Note: the PDK is modified. The flow below ran on ASAP7 with modified .lib files, in which the cells' delays, pin capacitances and power were randomly rescaled. The results are therefore not those of the original ASAP7. The other PDK files (.lef, .gds, wire RC) are unchanged.

$ cat src/rtl/fetch_pkg.sv
// Shared types and constants for the instruction fetch controller.
package fetch_pkg;

  typedef enum logic [1:0] {
    IDLE  = 2'd0,
    RUN   = 2'd1,
    DRAIN = 2'd2,
    FAULT = 2'd3
  } fetch_state_e;

  localparam int          ILEN      = 32;
  localparam logic [31:0] NOP_INSTR = 32'h0000_0013;
  localparam logic [31:0] PC_STEP   = 32'd4;

  // Clears the byte-offset bits so every fetch address is word-aligned.
  function automatic logic [31:0] align_pc(input logic [31:0] pc);
    return pc & ~32'h0000_0003;
  endfunction

endpackage

$ cat src/rtl/instr_fetch_ctrl_if.sv
// Bus bundle between the fetch controller, instruction memory and decoder.
// Optional macro FETCH_MISALIGN_EN adds the fetch_misalign flag.
//
// Handshakes:
//  imem: a request transfers on a cycle with imem_req && imem_gnt; imem_addr and
//        imem_req stay stable until granted unless a redirect withdraws the request.
//        Responses (imem_rvalid) come back in request order, at least one cycle after gnt.
//  dec:  a word transfers on a cycle with dec_valid && dec_ready; dec_instr/dec_pc
//        do not change while dec_valid && !dec_ready.
interface instr_fetch_ctrl_if;
  import fetch_pkg::*;

  logic            imem_req;
  logic [ILEN-1:0] imem_addr;
  logic            imem_gnt;
  logic            imem_rvalid;
  logic [ILEN-1:0] imem_rdata;
  logic            redirect;
  logic [ILEN-1:0] redirect_pc;
  logic            dec_valid;
  logic            dec_ready;
  logic [ILEN-1:0] dec_instr;
  logic [ILEN-1:0] dec_pc;
`ifdef FETCH_MISALIGN_EN
  logic            fetch_misalign;
`endif

  // Fetch controller side.
  modport master (
    output imem_req, imem_addr,
    input  imem_gnt, imem_rvalid, imem_rdata,
    input  redirect, redirect_pc,
    output dec_valid, dec_instr, dec_pc,
    input  dec_ready
`ifdef FETCH_MISALIGN_EN
    , output fetch_misalign
`endif
  );

  // Memory / execute / decode side.
  modport slave (
    input  imem_req, imem_addr,
    output imem_gnt, imem_rvalid, imem_rdata,
    output redirect, redirect_pc,
    input  dec_valid, dec_instr, dec_pc,
    output dec_ready
`ifdef FETCH_MISALIGN_EN
    , input fetch_misalign
`endif
  );

endinterface

$ cat src/rtl/fetch_fifo.sv
// Synchronous FIFO of {pc, instr} entries with flush and a registered head.
// The head register holds its last value when the FIFO drains empty.
module fetch_fifo
  import fetch_pkg::*;
#(
  parameter int             DEPTH      = 2,
  parameter int             W          = 64,
  parameter logic [W-1:0]   RESET_HEAD = '0
) (
  input  logic                     clk_i,
  input  logic                     rst_ni,
  input  logic                     push_i,
  input  logic [W-1:0]             push_data_i,
  input  logic                     pop_i,
  input  logic                     flush_i,
  output logic [$clog2(DEPTH):0]   count_o,
  output logic                     head_valid_o,
  output logic [W-1:0]             head_data_o
);

  localparam int PW = $clog2(DEPTH);
  localparam int CW = PW + 1;

  logic [W-1:0]  mem_q [DEPTH];
  logic [PW-1:0] rd_ptr_q, rd_ptr_d, wr_ptr_q, wr_ptr_d;
  logic [CW-1:0] count_q, count_d, remain;
  logic [W-1:0]  head_q, head_d;
  logic          valid_q, valid_d;
  logic          do_pop, do_push;

  assign do_pop  = pop_i && (count_q != '0);
  assign do_push = push_i && !flush_i && ((count_q < CW'(DEPTH)) || do_pop);

  // Next pointers/count, and the entry that becomes the head next cycle.
  always_comb begin
    rd_ptr_d = rd_ptr_q + PW'(do_pop);
    wr_ptr_d = wr_ptr_q + PW'(do_push);
    count_d  = count_q - CW'(do_pop) + CW'(do_push);
    remain   = count_q - CW'(do_pop);
    head_d   = head_q;
    valid_d  = (count_d != '0);
    if (remain != '0) begin
      head_d = mem_q[rd_ptr_d];
    end else if (do_push) begin
      head_d = push_data_i;
    end
    if (flush_i) begin
      rd_ptr_d = '0;
      wr_ptr_d = '0;
      count_d  = '0;
      valid_d  = 1'b0;
      head_d   = head_q;
    end
  end

  // Storage array; contents need no reset because count gates every read.
  always_ff @(posedge clk_i) begin
    if (do_push) mem_q[wr_ptr_q] <= push_data_i;
  end

  // Pointer, count and head registers.
  always_ff @(posedge clk_i) begin
    if (!rst_ni) begin
      rd_ptr_q <= '0;
      wr_ptr_q <= '0;
      count_q  <= '0;
      head_q   <= RESET_HEAD;
      valid_q  <= 1'b0;
    end else begin
      rd_ptr_q <= rd_ptr_d;
      wr_ptr_q <= wr_ptr_d;
      count_q  <= count_d;
      head_q   <= head_d;
      valid_q  <= valid_d;
    end
  end

  assign count_o      = count_q;
  assign head_valid_o = valid_q;
  assign head_data_o  = head_q;

endmodule

$ cat src/rtl/instr_fetch_ctrl.sv
// In-order instruction fetch controller: issues imem requests under a credit
// limit, buffers responses and presents them to decode; redirects flush the
// buffer and drop in-flight responses.
// Optional macro FETCH_MISALIGN_EN: misaligned redirect targets stop fetching
// and raise fetch_misalign until an aligned redirect arrives.
module instr_fetch_ctrl
  import fetch_pkg::*;
#(
  parameter logic [31:0] RESET_PC   = 32'h0000_0000,
  parameter int          FIFO_DEPTH = 2,
  parameter int          MAX_OUTST  = 2
) (
  input  logic                CLK,
  input  logic                RST_X,
  instr_fetch_ctrl_if.master  bus,
  output fetch_state_e        state_dbg_o
);

  localparam int CW  = $clog2(MAX_OUTST + 1) + 1;
  localparam int FCW = $clog2(FIFO_DEPTH) + 1;

  fetch_state_e    state_q, state_d;
  logic [31:0]     fetch_pc_q, fetch_pc_d;
  logic [CW-1:0]   outst_q, outst_d;
  logic [CW-1:0]   discard_q, discard_d;
  logic [FCW-1:0]  fifo_count;
  logic            head_valid;
  logic [63:0]     head_data;
  logic            credit_ok, gnt_fire, push, pop, redir_bad;
  logic [31:0]     redir_pc;

  assign redir_pc = align_pc(bus.redirect_pc);
`ifdef FETCH_MISALIGN_EN
  assign redir_bad = (bus.redirect_pc[1:0] != 2'b00);
`else
  assign redir_bad = 1'b0;
`endif

  // Buffered words plus words still in flight must fit the FIFO.
  assign credit_ok = ((32'(fifo_count) + 32'(outst_q)) < 32'(FIFO_DEPTH)) &&
                     (32'(outst_q) < 32'(MAX_OUTST));
  assign bus.imem_req  = (state_q == RUN) && credit_ok && !bus.redirect;
  assign bus.imem_addr = fetch_pc_q;
  assign gnt_fire      = bus.imem_req && bus.imem_gnt;
  assign push          = bus.imem_rvalid && (state_q == RUN) && !bus.redirect;
  assign pop           = head_valid && bus.dec_ready;

  // Requests granted but not yet answered, including ones to be discarded.
  always_comb begin
    outst_d = outst_q + CW'(gnt_fire) - CW'(bus.imem_rvalid);
  end

  // Next state, fetch PC and discard count; redirect overrides everything.
  always_comb begin
    state_d    = state_q;
    fetch_pc_d = fetch_pc_q;
    discard_d  = discard_q;
    if (gnt_fire) fetch_pc_d = fetch_pc_q + PC_STEP;
    case (state_q)
      IDLE:  state_d = RUN;
      RUN:   state_d = RUN;
      DRAIN: begin
        if (bus.imem_rvalid) discard_d = discard_q - CW'(1);
        if (discard_d == '0) state_d = RUN;
      end
      FAULT: begin
        if (bus.imem_rvalid) discard_d = discard_q - CW'(1);
      end
      default: state_d = IDLE;
    endcase
    if (bus.redirect) begin
      fetch_pc_d = redir_pc;
      discard_d  = outst_d;
      if (redir_bad)            state_d = FAULT;
      else if (outst_d == '0)   state_d = RUN;
      else                      state_d = DRAIN;
    end
  end

  // Controller registers.
  always_ff @(posedge CLK) begin
    if (!RST_X) begin
      state_q    <= IDLE;
      fetch_pc_q <= RESET_PC;
      outst_q    <= '0;
      discard_q  <= '0;
    end else begin
      state_q    <= state_d;
      fetch_pc_q <= fetch_pc_d;
      outst_q    <= outst_d;
      discard_q  <= discard_d;
    end
  end

  fetch_fifo #(
    .DEPTH      (FIFO_DEPTH),
    .W          (64),
    .RESET_HEAD ({32'h0000_0000, NOP_INSTR})
  ) u_fifo (
    .clk_i        (CLK),
    .rst_ni       (RST_X),
    .push_i       (push),
    .push_data_i  ({fetch_pc_resp(), bus.imem_rdata}),
    .pop_i        (pop),
    .flush_i      (bus.redirect),
    .count_o      (fifo_count),
    .head_valid_o (head_valid),
    .head_data_o  (head_data)
  );

  // PC of the word currently returning: in-order responses lag the fetch PC
  // by the number of outstanding requests.
  function automatic logic [31:0] fetch_pc_resp();
    return fetch_pc_q - (32'(outst_q) << 2);
  endfunction

  assign bus.dec_valid = head_valid;
  assign bus.dec_instr = head_data[31:0];
  assign bus.dec_pc    = head_data[63:32];
`ifdef FETCH_MISALIGN_EN
  assign bus.fetch_misalign = (state_q == FAULT);
`endif
  assign state_dbg_o = state_q;

endmodule

$ cat src/flat_wrapper.sv
// flat-port wrapper written by rule: the top's interface ports become plain ports
module instr_fetch_ctrl_flat import fetch_pkg::*;
#(
  parameter logic [31:0] RESET_PC   = 32'h0000_0000,
  parameter int          FIFO_DEPTH = 2,
  parameter int          MAX_OUTST  = 2
)
  (CLK, RST_X, state_dbg_o, bus_imem_req, bus_imem_addr, bus_imem_gnt, bus_imem_rvalid, bus_imem_rdata, bus_redirect, bus_redirect_pc, bus_dec_valid, bus_dec_instr, bus_dec_pc, bus_dec_ready);
  instr_fetch_ctrl_if bus_i ();
  input  logic CLK;
  input  logic RST_X;
  output fetch_state_e state_dbg_o;
  output wire logic [$bits(bus_i.imem_req)-1:0] bus_imem_req;
  output wire logic [$bits(bus_i.imem_addr)-1:0] bus_imem_addr;
  input wire logic [$bits(bus_i.imem_gnt)-1:0] bus_imem_gnt;
  input wire logic [$bits(bus_i.imem_rvalid)-1:0] bus_imem_rvalid;
  input wire logic [$bits(bus_i.imem_rdata)-1:0] bus_imem_rdata;
  input wire logic [$bits(bus_i.redirect)-1:0] bus_redirect;
  input wire logic [$bits(bus_i.redirect_pc)-1:0] bus_redirect_pc;
  output wire logic [$bits(bus_i.dec_valid)-1:0] bus_dec_valid;
  output wire logic [$bits(bus_i.dec_instr)-1:0] bus_dec_instr;
  output wire logic [$bits(bus_i.dec_pc)-1:0] bus_dec_pc;
  input wire logic [$bits(bus_i.dec_ready)-1:0] bus_dec_ready;
  assign bus_imem_req = bus_i.imem_req;
  assign bus_imem_addr = bus_i.imem_addr;
  assign bus_i.imem_gnt = bus_imem_gnt;
  assign bus_i.imem_rvalid = bus_imem_rvalid;
  assign bus_i.imem_rdata = bus_imem_rdata;
  assign bus_i.redirect = bus_redirect;
  assign bus_i.redirect_pc = bus_redirect_pc;
  assign bus_dec_valid = bus_i.dec_valid;
  assign bus_dec_instr = bus_i.dec_instr;
  assign bus_dec_pc = bus_i.dec_pc;
  assign bus_i.dec_ready = bus_dec_ready;
  instr_fetch_ctrl #(.RESET_PC(RESET_PC), .FIFO_DEPTH(FIFO_DEPTH), .MAX_OUTST(MAX_OUTST)) u_core (.CLK(CLK), .RST_X(RST_X), .bus(bus_i), .state_dbg_o(state_dbg_o));
endmodule
$ cat config.mk
export PLATFORM = asap7
export DESIGN_NAME = instr_fetch_ctrl_flat
export DESIGN_NICKNAME = d
export VERILOG_FILES = /design/src/rtl/fetch_pkg.sv /design/src/rtl/instr_fetch_ctrl_if.sv /design/src/rtl/fetch_fifo.sv /design/src/rtl/instr_fetch_ctrl.sv /design/src/flat_wrapper.sv
export SDC_FILE = /design/constraint.sdc
export NUM_CORES = 1
export LEC_CHECK = 0
export BUFFER_PORTS_ARGS = -buffer_cell BUFx2_ASAP7_75t_R
export CAP_MARGIN = 5
export CORE_UTILIZATION = 26
export CORNER = TC
export CTS_CLUSTER_DIAMETER = 5
export CTS_CLUSTER_SIZE = 10
export DETAILED_ROUTE_END_ITERATION = 16
export SLEW_MARGIN = 20
export SYNTH_ARGS = -nofsm -noshare
export SYNTH_HDL_FRONTEND = slang
export SYNTH_SLANG_ARGS = --single-unit
export TC_NLDM_LIB_FILES = /design/modified/asap7sc7p5t_AO_RVT_TT_nldm_211120.lib /design/modified/asap7sc7p5t_INVBUF_RVT_TT_nldm_220122.lib /design/modified/asap7sc7p5t_OA_RVT_TT_nldm_211120.lib /design/modified/asap7sc7p5t_SIMPLE_RVT_TT_nldm_211120.lib /design/modified/asap7sc7p5t_SEQ_RVT_TT_nldm_220123.lib
$ cat constraint.sdc
# times in ps, capacitances in fF
create_clock -name CLK -period 570 [get_ports CLK]
set_input_delay 171 -clock CLK [delete_from_list [all_inputs] [get_ports CLK]]
set_output_delay 171 -clock CLK [all_outputs]
set_load 1 [all_outputs]
$ cat asap7_excerpts/config.mk
# From asap7/config.mk (excerpt)
# A value set with ?= is a default, which the design's own settings replace.
export DONT_USE_CELLS          = *x1p*_ASAP7* *xp*_ASAP7*
export DONT_USE_CELLS          += SDF* ICG*
export MIN_ROUTING_LAYER       ?= M2
export MIN_CLK_ROUTING_LAYER   ?= M4
export MAX_ROUTING_LAYER       ?= M7
$ cat asap7_excerpts/tech.lef
# From asap7/lef/asap7_tech_1x_201209.lef (excerpt)
LAYER M1
  TYPE ROUTING ;
  DIRECTION VERTICAL ;
  PITCH 0.036 ;
  WIDTH 0.018 ;
END M1
LAYER M2
  TYPE ROUTING ;
  DIRECTION HORIZONTAL ;
  WIDTH 0.018 ;
  PITCH 0.045 0.036 ;
END M2
LAYER M3
  TYPE ROUTING ;
  DIRECTION VERTICAL ;
  PITCH 0.036 ;
  WIDTH 0.018 ;
END M3
LAYER M4
  TYPE ROUTING ;
  DIRECTION HORIZONTAL ;
  PITCH 0.048 ;
  WIDTH 0.024 ;
END M4
LAYER M5
  TYPE ROUTING ;
  DIRECTION VERTICAL ;
  PITCH 0.048 ;
  WIDTH 0.024 ;
END M5
LAYER M6
  TYPE ROUTING ;
  DIRECTION HORIZONTAL ;
  PITCH 0.064 ;
  WIDTH 0.032 ;
END M6
LAYER M7
  TYPE ROUTING ;
  DIRECTION VERTICAL ;
  PITCH 0.064 ;
  WIDTH 0.032 ;
  TYPE ROUTING ;
  DIRECTION VERTICAL ;
END M7
# From asap7/lef/asap7sc7p5t_28_R_1x_220121a.lef (excerpt)
SITE asap7sc7p5t
  CLASS CORE ;
  SIZE 0.054 BY 0.270 ;
END asap7sc7p5t
$ cat asap7_excerpts/setRC.tcl
# From asap7/setRC.tcl (excerpt)
# kohm/um and fF/um, for estimates until the routed wires are extracted.
set_layer_rc -layer M2 -resistance 4.62311E-02 -capacitance 1.84542E-01
set_layer_rc -layer M3 -resistance 3.63251E-02 -capacitance 1.53955E-01
set_layer_rc -layer M4 -resistance 2.03083E-02 -capacitance 1.89434E-01
set_layer_rc -layer M5 -resistance 1.93005E-02 -capacitance 1.71593E-01
set_layer_rc -layer M6 -resistance 1.18619E-02 -capacitance 1.76146E-01
set_layer_rc -layer M7 -resistance 1.25311E-02 -capacitance 1.47030E-01
set_wire_rc -signal -resistance 3.23151E-02 -capacitance 1.73323E-01
set_wire_rc -clock -resistance 5.13971E-02 -capacitance 1.44549E-01
$ cat asap7_excerpts/modified/cells.lib
/* modified .lib: these are not the original PDK's values */
/* Excerpt of the modified library that the flow read. Cells: for some kinds of gate, the type with
   the most total area after synthesis of run 1. It also covers part of the worst setup path after
   layout of run 1. Delay tables are given for some arcs of that path, cut to the rows and columns
   near its slews and loads. Where several tables fit an arc's edges, the slowest sets its delay;
   tables that set no delay on this path are left out. Further tables are examples, with their first
   few index points only. Units and nominal conditions, the same in each file, are given once. Other
   cells, attributes and tables are omitted. */
/* /design/modified/asap7sc7p5t_AO_RVT_TT_nldm_211120.lib (modified) */
library (asap7sc7p5t_AO_RVT_TT_nldm_211120) {
  delay_model : table_lookup;
  capacitive_load_unit (1,ff);
  leakage_power_unit : "1pW";
  time_unit : "1ps";
  voltage_unit : "1V";
  nom_voltage : 0.7;
  lu_table_template (delay_template_7x7_x1) {
    variable_1 : input_net_transition;
    variable_2 : total_output_net_capacitance;
  }
  power_lut_template (power_template_7x7_x1) {
    variable_1 : input_transition_time;
    variable_2 : total_output_net_capacitance;
  }
  cell (AO21x1_ASAP7_75t_R) {
    area : 0.08748;
    leakage_power () {
      value : 81.2931;
    }
    pin (Y) {
      direction : output;
      function : "(A1 * A2) + (B)";
      timing () {
        related_pin : "A1";
        timing_sense : positive_unate;
        timing_type : combinational;
        cell_rise (delay_template_7x7_x1) {
          index_1 ("5, 10, 20");
          index_2 ("0.72, 1.44");
          values ( \
            "13.4628, 16.1052", \
            "14.3574, 16.9985", \
            "16.0006, 18.6445" \
          );
        }
      }
      internal_power () {
        related_pin : "B";
        when : "(!A1 * !A2)";
        rise_power (power_template_7x7_x1) {
          index_1 ("5, 10");
          index_2 ("0.72, 1.44");
          values ( \
            "0.068729, 0.0714857", \
            "0.0659002, 0.0685012" \
          );
        }
      }
    }
    pin (A1) {
      direction : input;
      capacitance : 0.650549;
      rise_capacitance : 0.650549;
      fall_capacitance : 0.64055;
    }
    pin (A2) {
      direction : input;
      capacitance : 0.666923;
      rise_capacitance : 0.666923;
      fall_capacitance : 0.666444;
    }
    pin (B) {
      direction : input;
      capacitance : 0.667762;
      rise_capacitance : 0.660477;
      fall_capacitance : 0.667762;
    }
  }
}
/* /design/modified/asap7sc7p5t_INVBUF_RVT_TT_nldm_220122.lib (modified) */
library (asap7sc7p5t_INVBUF_RVT_TT_nldm_211120) {
  lu_table_template (delay_template_7x7_x1) {
    variable_1 : input_net_transition;
    variable_2 : total_output_net_capacitance;
  }
  cell (BUFx2_ASAP7_75t_R) {
    area : 0.0729;
    leakage_power () {
      value : 81.8556;
    }
    pin (Y) {
      direction : output;
      function : "A";
      timing () {
        related_pin : "A";
        timing_sense : positive_unate;
        timing_type : combinational;
        cell_rise (delay_template_7x7_x1) {
          index_1 ("5, 10");
          index_2 ("1.44, 2.88");
          values ( \
            "16.2821, 19.47", \
            "17.9913, 21.1121" \
          );
        }
      }
    }
    pin (A) {
      direction : input;
      capacitance : 0.657163;
      rise_capacitance : 0.657163;
      fall_capacitance : 0.657103;
    }
  }
  cell (INVx1_ASAP7_75t_R) {
    area : 0.04374;
    leakage_power () {
      value : 37.8575;
    }
    pin (Y) {
      direction : output;
      function : "!A";
      timing () {
        related_pin : "A";
        timing_sense : negative_unate;
        timing_type : combinational;
        cell_rise (delay_template_7x7_x1) {
          index_1 ("5, 10");
          index_2 ("0.72, 1.44");
          values ( \
            "6.63086, 9.4476", \
            "8.35139, 11.1513" \
          );
        }
      }
    }
    pin (A) {
      direction : input;
      capacitance : 0.613729;
      rise_capacitance : 0.613729;
      fall_capacitance : 0.613451;
    }
  }
}
/* /design/modified/asap7sc7p5t_OA_RVT_TT_nldm_211120.lib (modified) */
library (asap7sc7p5t_OA_RVT_TT_nldm_211120) {
  lu_table_template (delay_template_7x7_x1) {
    variable_1 : input_net_transition;
    variable_2 : total_output_net_capacitance;
  }
  power_lut_template (power_template_7x7_x1) {
    variable_1 : input_transition_time;
    variable_2 : total_output_net_capacitance;
  }
  cell (OA21x2_ASAP7_75t_R) {
    area : 0.10206;
    leakage_power () {
      value : 78.2417;
    }
    pin (Y) {
      direction : output;
      function : "(A1 * B) + (A2 * B)";
      timing () {
        related_pin : "A2";
        timing_sense : positive_unate;
        timing_type : combinational;
        cell_fall (delay_template_7x7_x1) {
          index_1 ("5, 10, 20");
          index_2 ("1.44, 2.88");
          values ( \
            "18.9997, 21.7623", \
            "20.0902, 22.8618", \
            "22.6107, 25.3813" \
          );
        }
      }
      internal_power () {
        related_pin : "B";
        when : "(!A1 * A2)";
        rise_power (power_template_7x7_x1) {
          index_1 ("5, 10, 20");
          index_2 ("1.44, 2.88, 5.76");
          values ( \
            "0.16305, 0.17093, 0.178924", \
            "0.159574, 0.167216, 0.175415", \
            "0.155646, 0.159184, 0.168088" \
          );
        }
      }
    }
    pin (A1) {
      direction : input;
      capacitance : 0.571325;
      rise_capacitance : 0.563559;
      fall_capacitance : 0.571325;
    }
    pin (A2) {
      direction : input;
      capacitance : 0.602438;
      rise_capacitance : 0.601442;
      fall_capacitance : 0.602438;
    }
    pin (B) {
      direction : input;
      capacitance : 0.589834;
      rise_capacitance : 0.589834;
      fall_capacitance : 0.582064;
    }
  }
}
/* /design/modified/asap7sc7p5t_SIMPLE_RVT_TT_nldm_211120.lib (modified) */
library (asap7sc7p5t_SIMPLE_RVT_TT_nldm_211120) {
  lu_table_template (delay_template_7x7_x1) {
    variable_1 : input_net_transition;
    variable_2 : total_output_net_capacitance;
  }
  cell (AND3x1_ASAP7_75t_R) {
    area : 0.08748;
    leakage_power () {
      value : 79.6004;
    }
    pin (Y) {
      direction : output;
      function : "(A * B * C)";
      timing () {
        related_pin : "A";
        timing_sense : positive_unate;
        timing_type : combinational;
        cell_rise (delay_template_7x7_x1) {
          index_1 ("5, 10");
          index_2 ("0.72, 1.44");
          values ( \
            "21.4651, 25.1719", \
            "22.735, 26.4881" \
          );
        }
      }
    }
    pin (A) {
      direction : input;
      capacitance : 0.642833;
      rise_capacitance : 0.642121;
      fall_capacitance : 0.642833;
    }
    pin (B) {
      direction : input;
      capacitance : 0.602786;
      rise_capacitance : 0.602786;
      fall_capacitance : 0.5898;
    }
    pin (C) {
      direction : input;
      capacitance : 0.601996;
      rise_capacitance : 0.601996;
      fall_capacitance : 0.587812;
    }
  }
  cell (FAx1_ASAP7_75t_R) {
    area : 0.20412;
    leakage_power () {
      value : 169.751;
    }
    pin (CON) {
      direction : output;
      function : "(!A * !B) + (!A * !CI) + (!B * !CI)";
      timing () {
        related_pin : "A";
        timing_sense : negative_unate;
        timing_type : combinational;
        cell_rise (delay_template_7x7_x1) {
          index_1 ("5, 10, 20");
          index_2 ("0.72, 1.44, 2.88");
          values ( \
            "18.8464, 24.3749, 35.3715", \
            "20.4163, 25.9976, 36.9807", \
            "23.2253, 28.7996, 39.8265" \
          );
        }
      }
    }
    pin (SN) {
      direction : output;
      function : "(A * B * !CI) + (A * !B * CI) + (!A * B * CI) + (!A * !B * !CI)";
    }
    pin (A) {
      direction : input;
      capacitance : 2.17408;
      rise_capacitance : 2.16972;
      fall_capacitance : 2.17408;
    }
    pin (B) {
      direction : input;
      capacitance : 2.37608;
      rise_capacitance : 2.37507;
      fall_capacitance : 2.37608;
    }
    pin (CI) {
      direction : input;
      capacitance : 1.77841;
      rise_capacitance : 1.77584;
      fall_capacitance : 1.77841;
    }
  }
  cell (NAND2x1_ASAP7_75t_R) {
    area : 0.08748;
    leakage_power () {
      value : 87.5861;
    }
    pin (Y) {
      direction : output;
      function : "(!A) + (!B)";
      timing () {
        related_pin : "A";
        timing_sense : negative_unate;
        timing_type : combinational;
        cell_rise (delay_template_7x7_x1) {
          index_1 ("5, 10");
          index_2 ("0.72, 1.44, 2.88");
          values ( \
            "10.0658, 12.9411, 18.5491", \
            "11.7297, 14.6994, 20.2887" \
          );
        }
      }
    }
    pin (A) {
      direction : input;
      capacitance : 0.871361;
      rise_capacitance : 0.871361;
      fall_capacitance : 0.839494;
    }
    pin (B) {
      direction : input;
      capacitance : 0.871491;
      rise_capacitance : 0.870182;
      fall_capacitance : 0.871491;
    }
  }
  cell (NOR2x1_ASAP7_75t_R) {
    area : 0.08748;
    leakage_power () {
      value : 69.7534;
    }
    pin (Y) {
      direction : output;
      function : "(!A * !B)";
      timing () {
        related_pin : "A";
        timing_sense : negative_unate;
        timing_type : combinational;
        cell_rise (delay_template_7x7_x1) {
          index_1 ("5, 10");
          index_2 ("0.72, 1.44");
          values ( \
            "7.40693, 9.64603", \
            "8.60691, 10.8637" \
          );
        }
      }
    }
    pin (A) {
      direction : input;
      capacitance : 1.06144;
      rise_capacitance : 1.02157;
      fall_capacitance : 1.06144;
    }
    pin (B) {
      direction : input;
      capacitance : 1.07821;
      rise_capacitance : 1.07821;
      fall_capacitance : 1.07559;
    }
  }
  cell (OR4x1_ASAP7_75t_R) {
    area : 0.10206;
    leakage_power () {
      value : 46.19;
    }
    pin (Y) {
      direction : output;
      function : "(A) + (B) + (C) + (D)";
      timing () {
        related_pin : "C";
        timing_sense : positive_unate;
        timing_type : combinational;
        cell_fall (delay_template_7x7_x1) {
          index_1 ("40, 80");
          index_2 ("1.44, 2.88");
          values ( \
            "61.537, 70.1544", \
            "69.6388, 78.5927" \
          );
        }
      }
    }
    pin (A) {
      direction : input;
      capacitance : 0.709448;
      rise_capacitance : 0.709448;
      fall_capacitance : 0.705073;
    }
    pin (B) {
      direction : input;
      capacitance : 0.656707;
      rise_capacitance : 0.643878;
      fall_capacitance : 0.656707;
    }
    pin (C) {
      direction : input;
      capacitance : 0.651855;
      rise_capacitance : 0.639065;
      fall_capacitance : 0.651855;
    }
    pin (D) {
      direction : input;
      capacitance : 0.675006;
      rise_capacitance : 0.660202;
      fall_capacitance : 0.675006;
    }
  }
  cell (TIELOx1_ASAP7_75t_R) {
    area : 0.04374;
    leakage_power () {
      value : 1.14236;
    }
    pin (L) {
      direction : output;
      function : "0";
    }
  }
  cell (XNOR2x1_ASAP7_75t_R) {
    area : 0.17496;
    pin (Y) {
      direction : output;
      function : "(A * B) + (!A * !B)";
      timing () {
        related_pin : "B";
        timing_sense : positive_unate;
        timing_type : combinational;
        when : "A";
        cell_fall (delay_template_7x7_x1) {
          index_1 ("40, 80, 160");
          index_2 ("0.72, 1.44");
          values ( \
            "35.9047, 39.016", \
            "46.0044, 49.2237", \
            "59.6417, 63.1429" \
          );
        }
      }
    }
    pin (A) {
      direction : input;
      capacitance : 1.85386;
      rise_capacitance : 1.81336;
      fall_capacitance : 1.85386;
    }
    pin (B) {
      direction : input;
      capacitance : 1.84995;
      rise_capacitance : 1.83664;
      fall_capacitance : 1.84995;
    }
  }
  cell (XNOR2x2_ASAP7_75t_R) {
    area : 0.16038;
    leakage_power () {
      value : 172.672;
    }
    pin (Y) {
      direction : output;
      function : "(A * B) + (!A * !B)";
    }
    pin (A) {
      direction : input;
      capacitance : 1.18664;
      rise_capacitance : 1.18144;
      fall_capacitance : 1.18664;
    }
    pin (B) {
      direction : input;
      capacitance : 1.14722;
      rise_capacitance : 1.14722;
      fall_capacitance : 1.01964;
    }
  }
}
/* /design/modified/asap7sc7p5t_SEQ_RVT_TT_nldm_220123.lib (modified) */
library (asap7sc7p5t_SEQ_RVT_TT_nldm_220123) {
  lu_table_template (delay_template_7x7) {
    variable_1 : input_net_transition;
    variable_2 : total_output_net_capacitance;
  }
  power_lut_template (passive_power_template_7x1) {
    variable_1 : input_transition_time;
  }
  cell (DFFHQNx1_ASAP7_75t_R) {
    area : 0.2916;
    leakage_power () {
      value : 202.169;
    }
    pin (QN) {
      direction : output;
      function : "IQN";
      timing () {
        related_pin : "CLK";
        timing_sense : non_unate;
        timing_type : rising_edge;
        cell_fall (delay_template_7x7) {
          index_1 ("5, 10");
          index_2 ("5.76, 11.52");
          values ( \
            "67.8026, 87.4027", \
            "69.4543, 89.0495" \
          );
        }
      }
    }
    pin (CLK) {
      direction : input;
      capacitance : 0.455747;
      rise_capacitance : 0.455488;
      fall_capacitance : 0.455747;
      internal_power () {
        when : "(!D * !QN)";
        fall_power (passive_power_template_7x1) {
          index_1 ("5, 10, 20");
          values ( \
            "0.407424, 0.404988, 0.400799" \
          );
        }
      }
    }
    pin (D) {
      direction : input;
      capacitance : 0.536469;
      rise_capacitance : 0.536469;
      fall_capacitance : 0.533478;
    }
    ff (IQN,IQNN) {
      clocked_on : "CLK";
      next_state : "!D";
    }
  }
}
Results with the modified .lib:
# Cells and area after synthesis of run 1, for the excerpt's cell types
# lib_cell count total_area_um2
set synth_cells_by_type {}
lappend synth_cells_by_type {DFFHQNx1 229 66.776}
lappend synth_cells_by_type {AO21x1 208 18.196}
lappend synth_cells_by_type {OA21x2 143 14.595}
lappend synth_cells_by_type {NOR2x1 137 11.985}
lappend synth_cells_by_type {BUFx2 118 8.602}
lappend synth_cells_by_type {AND3x1 91 7.961}
lappend synth_cells_by_type {INVx1 118 5.161}
lappend synth_cells_by_type {XNOR2x2 27 4.330}
lappend synth_cells_by_type {OR4x1 23 2.347}
lappend synth_cells_by_type {NAND2x1 22 1.925}
lappend synth_cells_by_type {FAx1 2 0.408}
lappend synth_cells_by_type {XNOR2x1 1 0.175}
lappend synth_cells_by_type {TIELOx1 1 0.044}
lappend synth_cells_by_type {{other types (22)} 255 30.691}
lappend synth_cells_by_type {total 1375 173.196}

# Worst setup path after layout of run 1, arc by arc
# Loads are pin plus wire capacitance. Wire resistance can move a delay away from a plain table lookup.
dict set report layout_path_start {
  kind {register to register}
  launch_clock_arrival_ps 91.8
}
# lib_cell arc edges input_wire_delay_ps in_slew_ps fanout load_fF arc_delay_ps out_arrival_ps
set layout_arcs {}
lappend layout_arcs {DFFHQNx1 {CLK -> QN} {rise -> fall} 0.0 9.6 9 7.43 74.7 166.5}
lappend layout_arcs {OR5x1 {C -> Y} {fall -> fall} 0.5 63.1 6 4.76 95.9 262.9}
lappend layout_arcs {OR4x1 {C -> Y} {fall -> fall} 0.5 62.3 2 2.25 70.9 334.3}
lappend layout_arcs {OR3x1 {B -> Y} {fall -> fall} 0.3 34.6 5 4.51 64.9 399.5}
lappend layout_arcs {OR5x1 {E -> Y} {fall -> fall} 0.2 52.5 2 2.66 83.6 483.3}
lappend layout_arcs {XNOR2x1 {B -> Y} {fall -> fall} 0.3 41.4 1 0.92 37.1 520.8}
lappend layout_arcs {OA21x2 {A2 -> Y} {fall -> fall} 0.1 19.7 1 0.60 20.9 541.8}
dict set report layout_capture {
  t_arrival_ps 541.8
  required_time_ps 655.1
  setup_slack_ps 113.3
}

Results with the modified .lib:
==> results of run 1 <==
==> state kept, by name (all words and copies together) (netlist names) <==
register / count
u_core.u_fifo.head_data_o: 62
u_core.u_fifo.count_o: 2
u_core.u_fifo.wr_ptr_q: 1
u_core.state_dbg_o: 2
u_core.u_fifo.rd_ptr_q: 1
u_core.u_fifo.mem_q: 124
u_core.u_fifo.head_valid_o: 1
u_core.bus.imem_addr: 30
u_core.discard_q: 3
u_core.outst_q: 3
==> metal layers <==
metal	vias up	share of wire
M1	4966	-
M6	0	0
M3	758	0.45
M2	7115	0.41
M5	0	0.038
M7	-	0
M4	131	0.10
==> power groups by stage <==
stage	sequential, W	clock, W	combinational [W]
after floorplan	0.000533	0	0.000284
after global placement	0.000545	0	0.000316
after detailed placement	0.000547	0	0.000320
after CTS	0.000540	0.000626	0.000322
after global routing	0.000546	0.000649	0.000339
final	0.000540	0.000619	0.000321
==> logic make-up (layout without fill, tap and decap cells) <==
| group | after synthesis | in the layout |
|---|---|---|
| other | 1 | 4 |
| DFF | 229 | 229 |
| buffers and inverters | 238 | 371 |
| xor gates and xnor gates | 29 | 29 |
| AOI/OAI and AO/OA | 487 | 487 |
| adders and majority gates | 2 | 2 |
| and+or+nand+nor | 389 | 389 |
==> cell type report <==
type / count / area, sq um / share of cell area
Clock inverter: 11 / 1.400 / 0.006911
Timing Repair Buffer: 183 / 14.17 / 0.06998
Tie cell: 4 / 0.1750 / 0.0008639
Multi-Input combinational cell: 907 / 92.44 / 0.4564
Inverter: 118 / 5.161 / 0.02549
Sequential cell: 229 / 66.78 / 0.3297
Clock buffer: 59 / 15.45 / 0.07631
Tap cell: 238 / 6.940 / 0.03427
==> metrics by stage <==
step,util,instances,power [W]
2_1_floorplan,-,1378,0.0008175
3_3_place_gp,0.2810,1679,0.0008619
3_5_place_dp,0.2810,1679,0.0008668
4_1_cts,0.3065,1749,0.001488
5_1_grt,0.3065,1749,0.001534
6_report,0.3065,1749,0.001480
==> synth_stat cells (all sizes together) (3+ instances only) <==
cell | number | area share
OA31 | 5 | 0.0063
BUF | 120 | 0.051
AOI211 | 37 | 0.037
NOR2 | 137 | 0.069
OR2 | 9 | 0.0045
AO22 | 3 | 0.0023
AOI21 | 21 | 0.014
OR4 | 23 | 0.014
OAI21 | 24 | 0.016
NAND2 | 22 | 0.011
OA211 | 13 | 0.0088
AO32 | 22 | 0.015
OA21 | 143 | 0.084
AND3 | 91 | 0.046
AND4 | 27 | 0.016
INV | 118 | 0.030
XNOR2 | 28 | 0.026
AO31 | 4 | 0.0054
DFFHQN | 229 | 0.39
OR3 | 21 | 0.011
AO21 | 208 | 0.11
AND5 | 4 | 0.0027
AND2 | 47 | 0.024
OR5 | 5 | 0.0034
AO221 | 3 | 0.0025
==> worst max path at each step <==
stage / to / startpoint
floorplan: u_core.state_dbg_o[0] / bus_redirect
global placement: u_core.u_fifo.mem_q[0][1] / bus_redirect
detailed placement: u_core.u_fifo.mem_q[0][11] / bus_redirect
CTS: u_core.bus.imem_addr[21] / u_core.bus.imem_addr[4]
global route: u_core.bus.imem_addr[21] / u_core.bus.imem_addr[4]
finish: u_core.bus.imem_addr[21] / u_core.bus.imem_addr[4]
==> flow_summary.toml, run 1 <==
[grt]
grt_max_degree = 71
grt_busiest_layer = "M2"
grt_util_m3 = 0.1282
globalRoutem4Util = 0.02196
grt-ovfl-total = 0
grt_pass1_wl_mm = 6.580
grt_pass1_vias = 11870
m2_usage = 0.1605
grt_util_all_layers = 0.06709

[worst_setup_path]
cpMostUsedCell = "OR5x1"
ff2ff_setup_slack_ps = 113
critPathLaunchType = "flip-flop"
crit_family = "simple AND/OR/NAND/NOR gates"
rr_startpoint = "u_core.bus.imem_addr[4]"
cp_data_arrival_time_ps = 542
cp_slowest_cell = "OR5x1"
cp_max_fo = 9
worstReg2RegEnd = "u_core.bus.imem_addr[21]"
crit_type = "reg -> reg"
required_ps = 655
critPathBufInv = 0
path_cells = "OR5x1 -> OR4x1 -> OR3x1 -> OR5x1 -> XNOR2x1 -> OA21x2"
cp.depth = 6
worst_path_largest_cell_delay_ps = 96
end_kind = "flip-flop"
rr_worst_depth = 6

[clock_network]
clk_latency_ps = 93
cts_tree = "built"
clock_sinks = 229
cts_root_buffer = "BUFx8"
cts.htree.levels = 2
clock_path_buffers = 3
cts_setup_buffers = 0
path_clk_slew_ps = 10
cts_buffers = 40
hold_buffers = 0
cts_resized = 0

[sta]
slew_violations = 0
relSlewSlack = 0.3623
worst_pin_slew_ps = 204.1
setup_viol = 0
rsz0062_at_grt = "no"
fin_skew_ps = 10.31
worst_slack_ps = 113.3
setup_tns_ps = 0
period_minus_slack_ps = 456.7
hold_ws_ps = 48.82
finalHoldViolCount = 0
finalCritPeriodShare = 0.8013
max_freq_mhz = 2189

[placed_design]
hpwl_mm = 2.928
gp_congestion = 0.5552
io_buffers = 163
pre_cts_slack_ps = 71.15
place_area_sq_um = 185.7

[route]
drc_errors = 0
wl_m3_mm = 2.000
ant_nets = 0
drt-m2-wl_mm = 1.791
wire_per_inst_um = 2.518
drt_first_pass_iters = 4
vias = 12970
wl_m4_um = 445
via_per_inst = 7.416
routed_wl_mm = 4.404
drt_iter0_markers = 267

[die]
ios = 170
num_rows = 95
initial_core_util = 0.2621
dieArea_sq_um = 773.3
fp.dieW_um = 27.81
die_h_um = 27.81
core_area_sq_um = 660.7

[min_path]
worstHoldEndpoint = "u_core.u_fifo.mem_q[1][34]"
hold_class = "reg -> reg"
hold_depth = 1
min_from = "u_core.u_fifo.mem_q[1][34]"

[synth]
synth-xor-area-share = 0.02694
synthAdderAreaFrac = 0.002357
synth_compound_area_frac = 0.3010
syn-mean-instance-area_sq_um = 0.1260
netlist_area_sq_um = 173.2
yosysWarnings = 1
synthArstFlopShare = 0
post_synth_num_cell_types = 35
synthFlopType = "DFFHQNx1"
yosysSeqAreaShare = 0.3856
synth_seq_cells = 229
synthCells = 1375
synth_simple_gate_area_frac = 0.2035
synth_comb_area_leader = "compound AO/OA/AOI/OAI gates"

[power_and_ir_drop]
leakage_nw = 132.1
power_density_nw_per_um2 = 7308
p_sw_w = 0.0005223
seqPwrFrac = 0.365
combPwrFrac = 0.217
pwr-share-clk = 0.418
ir_worst_vdd_mv = 2.486
p_int_w = 0.0009576
swShare = 0.3529

[finish]
mostFrequentLayoutCells = "DFFHQNx1, AO21x1, BUFx2"
fin_nets = 1555
fill_cells = 2981
fin_area_sq_um = 202.5
final_common_cell = "DFFHQNx1"
area_delta_synth_final_pct = 16.93
diodes = 0
layout-drive-gt1-share = 0.3302

[status]
status = "completed"

[job]
max_cap_viol_count = 0
Power figures use the tool's default switching activity.
==> inputs of run 2 (changes only) <==
==> constraint.sdc (replaced) <==
# times in ps, capacitances in fF
create_clock -name CLK -period 440 [get_ports CLK]
set_input_delay 132 -clock CLK [delete_from_list [all_inputs] [get_ports CLK]]
set_output_delay 132 -clock CLK [all_outputs]
set_load 1 [all_outputs]
Results with the modified .lib:
==> flow_summary.toml, run 2 (same netlist as run 1, synthesis figures left out) <==
[route]
drt-m2-wl_mm = 1.807
drc_errors = 0
vias = 13210
wl_m3_mm = 2.027
ant_nets = 0
routed_wl_mm = 4.487
drt_iter0_markers = 255
via_per_inst = 7.411
wire_per_inst_um = 2.518
wl_m4_um = 473
drt_first_pass_iters = 4

[power_and_ir_drop]
finalPower_w = 0.001921
ir_worst_vdd_mv = 2.825
leakage_nw = 135.5
power_density_nw_per_um2 = 9339

[status]
status = "completed"

[clock_network]
cts_tree = "built"
hold_buffers = 0
cts_resized = 0
cts_setup_buffers = 0
clk_latency_ps = 95
cts_root_buffer = "BUFx8"
clock_path_buffers = 3
cts_buffers = 40
clock_sinks = 229
cts.htree.levels = 2
path_clk_slew_ps = 10

[finish]
diodes = 0
layout-drive-gt1-share = 0.3484
top_register = "u_core.u_fifo.mem_q"
fin_nets = 1588
area_delta_synth_final_pct = 18.78
largest_reg_flops = 124
fin_cells = 1782
final_common_cell = "DFFHQNx1"
mostFrequentLayoutCells = "DFFHQNx1, AO21x1, BUFx2"
fin_area_sq_um = 205.7

[sta]
fin_skew_ps = 11.49
rsz0062_at_grt = "no"
period_minus_slack_ps = 413.6
max_freq_mhz = 2418
setup_tns_ps = 0
finalHoldViolCount = 0
relSlewSlack = 0.4769
setup_viol = 0
finalCritPeriodShare = 0.9399
worst_pin_slew_ps = 167.4
slew_violations = 0

[worst_setup_path]
rr_worst_depth = 6
cpMostUsedCell = "OR5x1"
ff2ff_setup_slack_ps = 26
worstReg2RegEnd = "u_core.bus.imem_addr[21]"
crit_type = "reg -> reg"
required_ps = 522
rr_startpoint = "u_core.bus.imem_addr[6]"
worst_path_largest_cell_delay_ps = 84
cp_slowest_cell = "OR5x1"
path_cells = "OR5x1 -> OR4x1 -> OR3x1 -> OR5x1 -> XNOR2x1 -> OA21x2"
critPathLaunchType = "flip-flop"
cp_data_arrival_time_ps = 495
end_kind = "flip-flop"
cp_max_fo = 5

[grt]
grt_pass1_wl_mm = 6.726
grt-ovfl-total = 0
grt_pass1_vias = 12130
grt_max_degree = 71
grt_util_all_layers = 0.06852

[die]
ios = 170
die_h_um = 27.81
dieArea_sq_um = 773.3
core_area_sq_um = 660.7
initial_core_util = 0.2621
num_rows = 95
fp.dieW_um = 27.81

[min_path]
hold_class = "reg -> reg"
min_from = "u_core.u_fifo.mem_q[1][34]"
worstHoldEndpoint = "u_core.u_fifo.mem_q[1][34]"
hold_depth = 1

[placed_design]
placedCellCount = 1712
io_buffers = 163
gp_congestion = 0.5530
hpwl_mm = 3.046
place_area_sq_um = 188.9

[job]
max_cap_viol_count = 0
==> run 2: power breakdown <==
part | leakage (nW) | internal [W] | switching [W]
combinational | 75.8 | 0.000206 | 0.000228
clock | 15.0 | 0.000425 | 0.000372
sequential | 44.7 | 0.000593 | 0.0000969
total | 135 | 0.00122 | 0.000697
==> run 2: final cells by class <==
type / count / area [sq um]
fillers: 3024 / 455.0
clock buffers: 53 / 14.35
clock inverters: 17 / 2.508
inverters: 118 / 5.176
multi-input cells: 907 / 92.57
flip-flops and latches: 229 / 66.78
repair buffers: 216 / 17.23
well taps: 238 / 6.940
tie cells: 4 / 0.1750
==> run 2: worst max-delay path: cells and delay by family (launching register included) <==
| family | cells | cell delay [ps] |
|---|---|---|
| AO/OA/AOI/OAI | 1 | 21 |
| XOR/XNOR | 1 | 38 |
| flip-flops | 1 | 51 |
| AND/OR/NAND/NOR | 4 | 291 |
==> run 2: how the worst max path moves through the flow <==
| stage | from | to | slack (ps) |
|---|---|---|---|
| global route | u_core.bus.imem_addr[6] | u_core.bus.imem_addr[21] | 24 |
| detailed placement | bus_redirect | u_core.u_fifo.head_data_o[47] | 0.5 |
| CTS | u_core.bus.imem_addr[6] | u_core.bus.imem_addr[21] | 30 |
| floorplan | bus_redirect | u_core.state_dbg_o[0] | 0.3 |
| finish | u_core.bus.imem_addr[6] | u_core.bus.imem_addr[21] | 26 |
| global placement | bus_redirect | u_core.u_fifo.head_data_o[53] | 2 |
==> run 2: metal layers <==
metal  share of wire  GRT usage
M2              0.40     0.1647
M3              0.45     0.1296
M4              0.11    0.02201
M5             0.040    0.01931
M6                 0          0
M7                 0          0
==> run 2: metrics by stage <==
stage          setup WS, ps  utilization  hold slack, ps
6_report              26.45       0.3114           48.68
5_1_grt               24.02       0.3114           50.51
4_1_cts               30.39       0.3114           48.85
3_5_place_dp         0.4659       0.2859           48.74
3_3_place_gp          2.409       0.2859           48.09
2_1_floorplan        0.3307            -           47.03
==> inputs of run 3 (changes only) <==
--- a/config.mk
+++ b/config.mk
@@ -9,6 +9,7 @@
 export CAP_MARGIN = 5
 export CORE_UTILIZATION = 26
 export CORNER = TC
+export CTS_BUF_LIST = BUFx8_ASAP7_75t_R BUFx16f_ASAP7_75t_R
 export CTS_CLUSTER_DIAMETER = 5
 export CTS_CLUSTER_SIZE = 10
 export DETAILED_ROUTE_END_ITERATION = 16
Results with the modified .lib:
==> flow_summary.toml, run 3 (same netlist as run 1, synthesis figures left out) <==
[route]
wl_m3_mm = 2.030
routed_wl_mm = 4.488
drc_errors = 0
ant_nets = 0
drt_iter0_markers = 277
vias = 13080
drt_first_pass_iters = 4
via_per_inst = 7.341
drt-m2-wl_mm = 1.818
wire_per_inst_um = 2.519
wl_m4_um = 459

[power_and_ir_drop]
power_density_nw_per_um2 = 9256
ir_worst_vdd_mv = 2.822
leakage_nw = 135.0

[die]
initial_core_util = 0.2621
core_area_sq_um = 660.7
die_h_um = 27.81
num_rows = 95
ios = 170
fp.dieW_um = 27.81
dieArea_sq_um = 773.3

[clock_network]
cts_tree = "built"
cts.htree.levels = 2
cts_buffers = 40
cts_root_buffer = "BUFx8"
clk_latency_ps = 95
hold_buffers = 0
cts_setup_buffers = 0
cts_resized = 0
path_clk_slew_ps = 10
clock_path_buffers = 3
clock_sinks = 229

[finish]
largest_reg_flops = 124
regArea_sq_um = 66.78
mostFrequentLayoutCells = "DFFHQNx1, AO21x1, BUFx2"
final_common_cell = "DFFHQNx1"
layout-drive-gt1-share = 0.3484
area_delta_synth_final_pct = 18.48
diodes = 0
fin_area_sq_um = 205.2
multi_input_area_sq_um = 92.57
top_register = "u_core.u_fifo.mem_q"
fin_nets = 1588
fill_cells = 3027

[grt]
grt_max_degree = 71
grt_util_all_layers = 0.06854
grt-ovfl-total = 0
grt_pass1_wl_mm = 6.728
grt_pass1_vias = 12130

[sta]
setup_viol = 0
rsz0062_at_grt = "no"
fin_skew_ps = 10.95
finalCritPeriodShare = 0.9382
relSlewSlack = 0.4702
worst_pin_slew_ps = 169.5
max_freq_mhz = 2423
slew_violations = 0
setup_tns_ps = 0
period_minus_slack_ps = 412.8
finalHoldViolCount = 0

[worst_setup_path]
cp_data_arrival_time_ps = 494
critPathLaunchType = "flip-flop"
required_ps = 521
end_kind = "flip-flop"
cp_max_fo = 5
crit_type = "reg -> reg"

[min_path]
hold_class = "reg -> reg"

[placed_design]
hpwl_mm = 3.046
io_buffers = 163
gp_congestion = 0.5530
place_area_sq_um = 188.9

[status]
status = "completed"

[job]
max_cap_viol_count = 0
run 3: changes by cell type in the layout (fill, tap and decap cells not counted), sizes merged:
cell,previous run,this run
INV,131,137
BUF,269,263
run 3: final cells by class:
cell class	count	share of cell area
tap	238	0.03382
sequential	229	0.3254
inverter	118	0.02522
clock inverter	23	0.01393
multi-input combinational	907	0.4511
clock buffer	47	0.06565
timing repair buffer	216	0.08398
tie	4	0.0008526
run 3: worst max-delay path: stages (launching register included):
cell and delay [ps]:
DFFHQNx1 51, OR5x1 74, OR4x1 64, OR3x1 69
OR5x1 84, XNOR2x1 38, OA21x2 21
run 3: where the power goes:
group | total [W] | switching, W | leakage [nW] | internal [W]
Clock | 0.000775 | 0.000369 | 14.5 | 0.000406
Combinational | 0.000434 | 0.000228 | 75.8 | 0.000206
Sequential | 0.000690 | 0.0000970 | 44.7 | 0.000593
run 3: metal layers:
layer	up-vias	share of wire	GRT usage
M5	0	0.040	0.01931
M1	5032	-	-
M7	-	0	0
M4	143	0.10	0.02201
M3	790	0.45	0.1297
M2	7117	0.41	0.1647
M6	0	0	0
run 3: final timing paths:
| path | from | to | slack (ps) | cells past startpoint |
|---|---|---|---|---|
| setup / recovery | u_core.bus.imem_addr[6] | u_core.bus.imem_addr[21] | 27 | 6 |
| hold / removal | u_core.u_fifo.mem_q[1][34] | u_core.u_fifo.mem_q[1][34] | 48 | 1 |
| setup reg to reg | u_core.bus.imem_addr[6] | u_core.bus.imem_addr[21] | 27 | 6 |
| hold reg to reg | u_core.u_fifo.mem_q[1][34] | u_core.u_fifo.mem_q[1][34] | 48 | 1 |
run 3: through the flow:
step                power [W]  setup slack, ps  instances  hold WS [ps]    util
finish               0.001899            27.21       1782         48.49  0.3106
global route         0.001968            24.02       1782         50.51  0.3106
CTS                  0.001911            30.39       1782         48.85  0.3106
detailed placement   0.001131           0.4659       1712         48.74  0.2859
global placement     0.001124            2.409       1712         48.09  0.2859
floorplan            0.001060           0.3307       1378         47.03       -
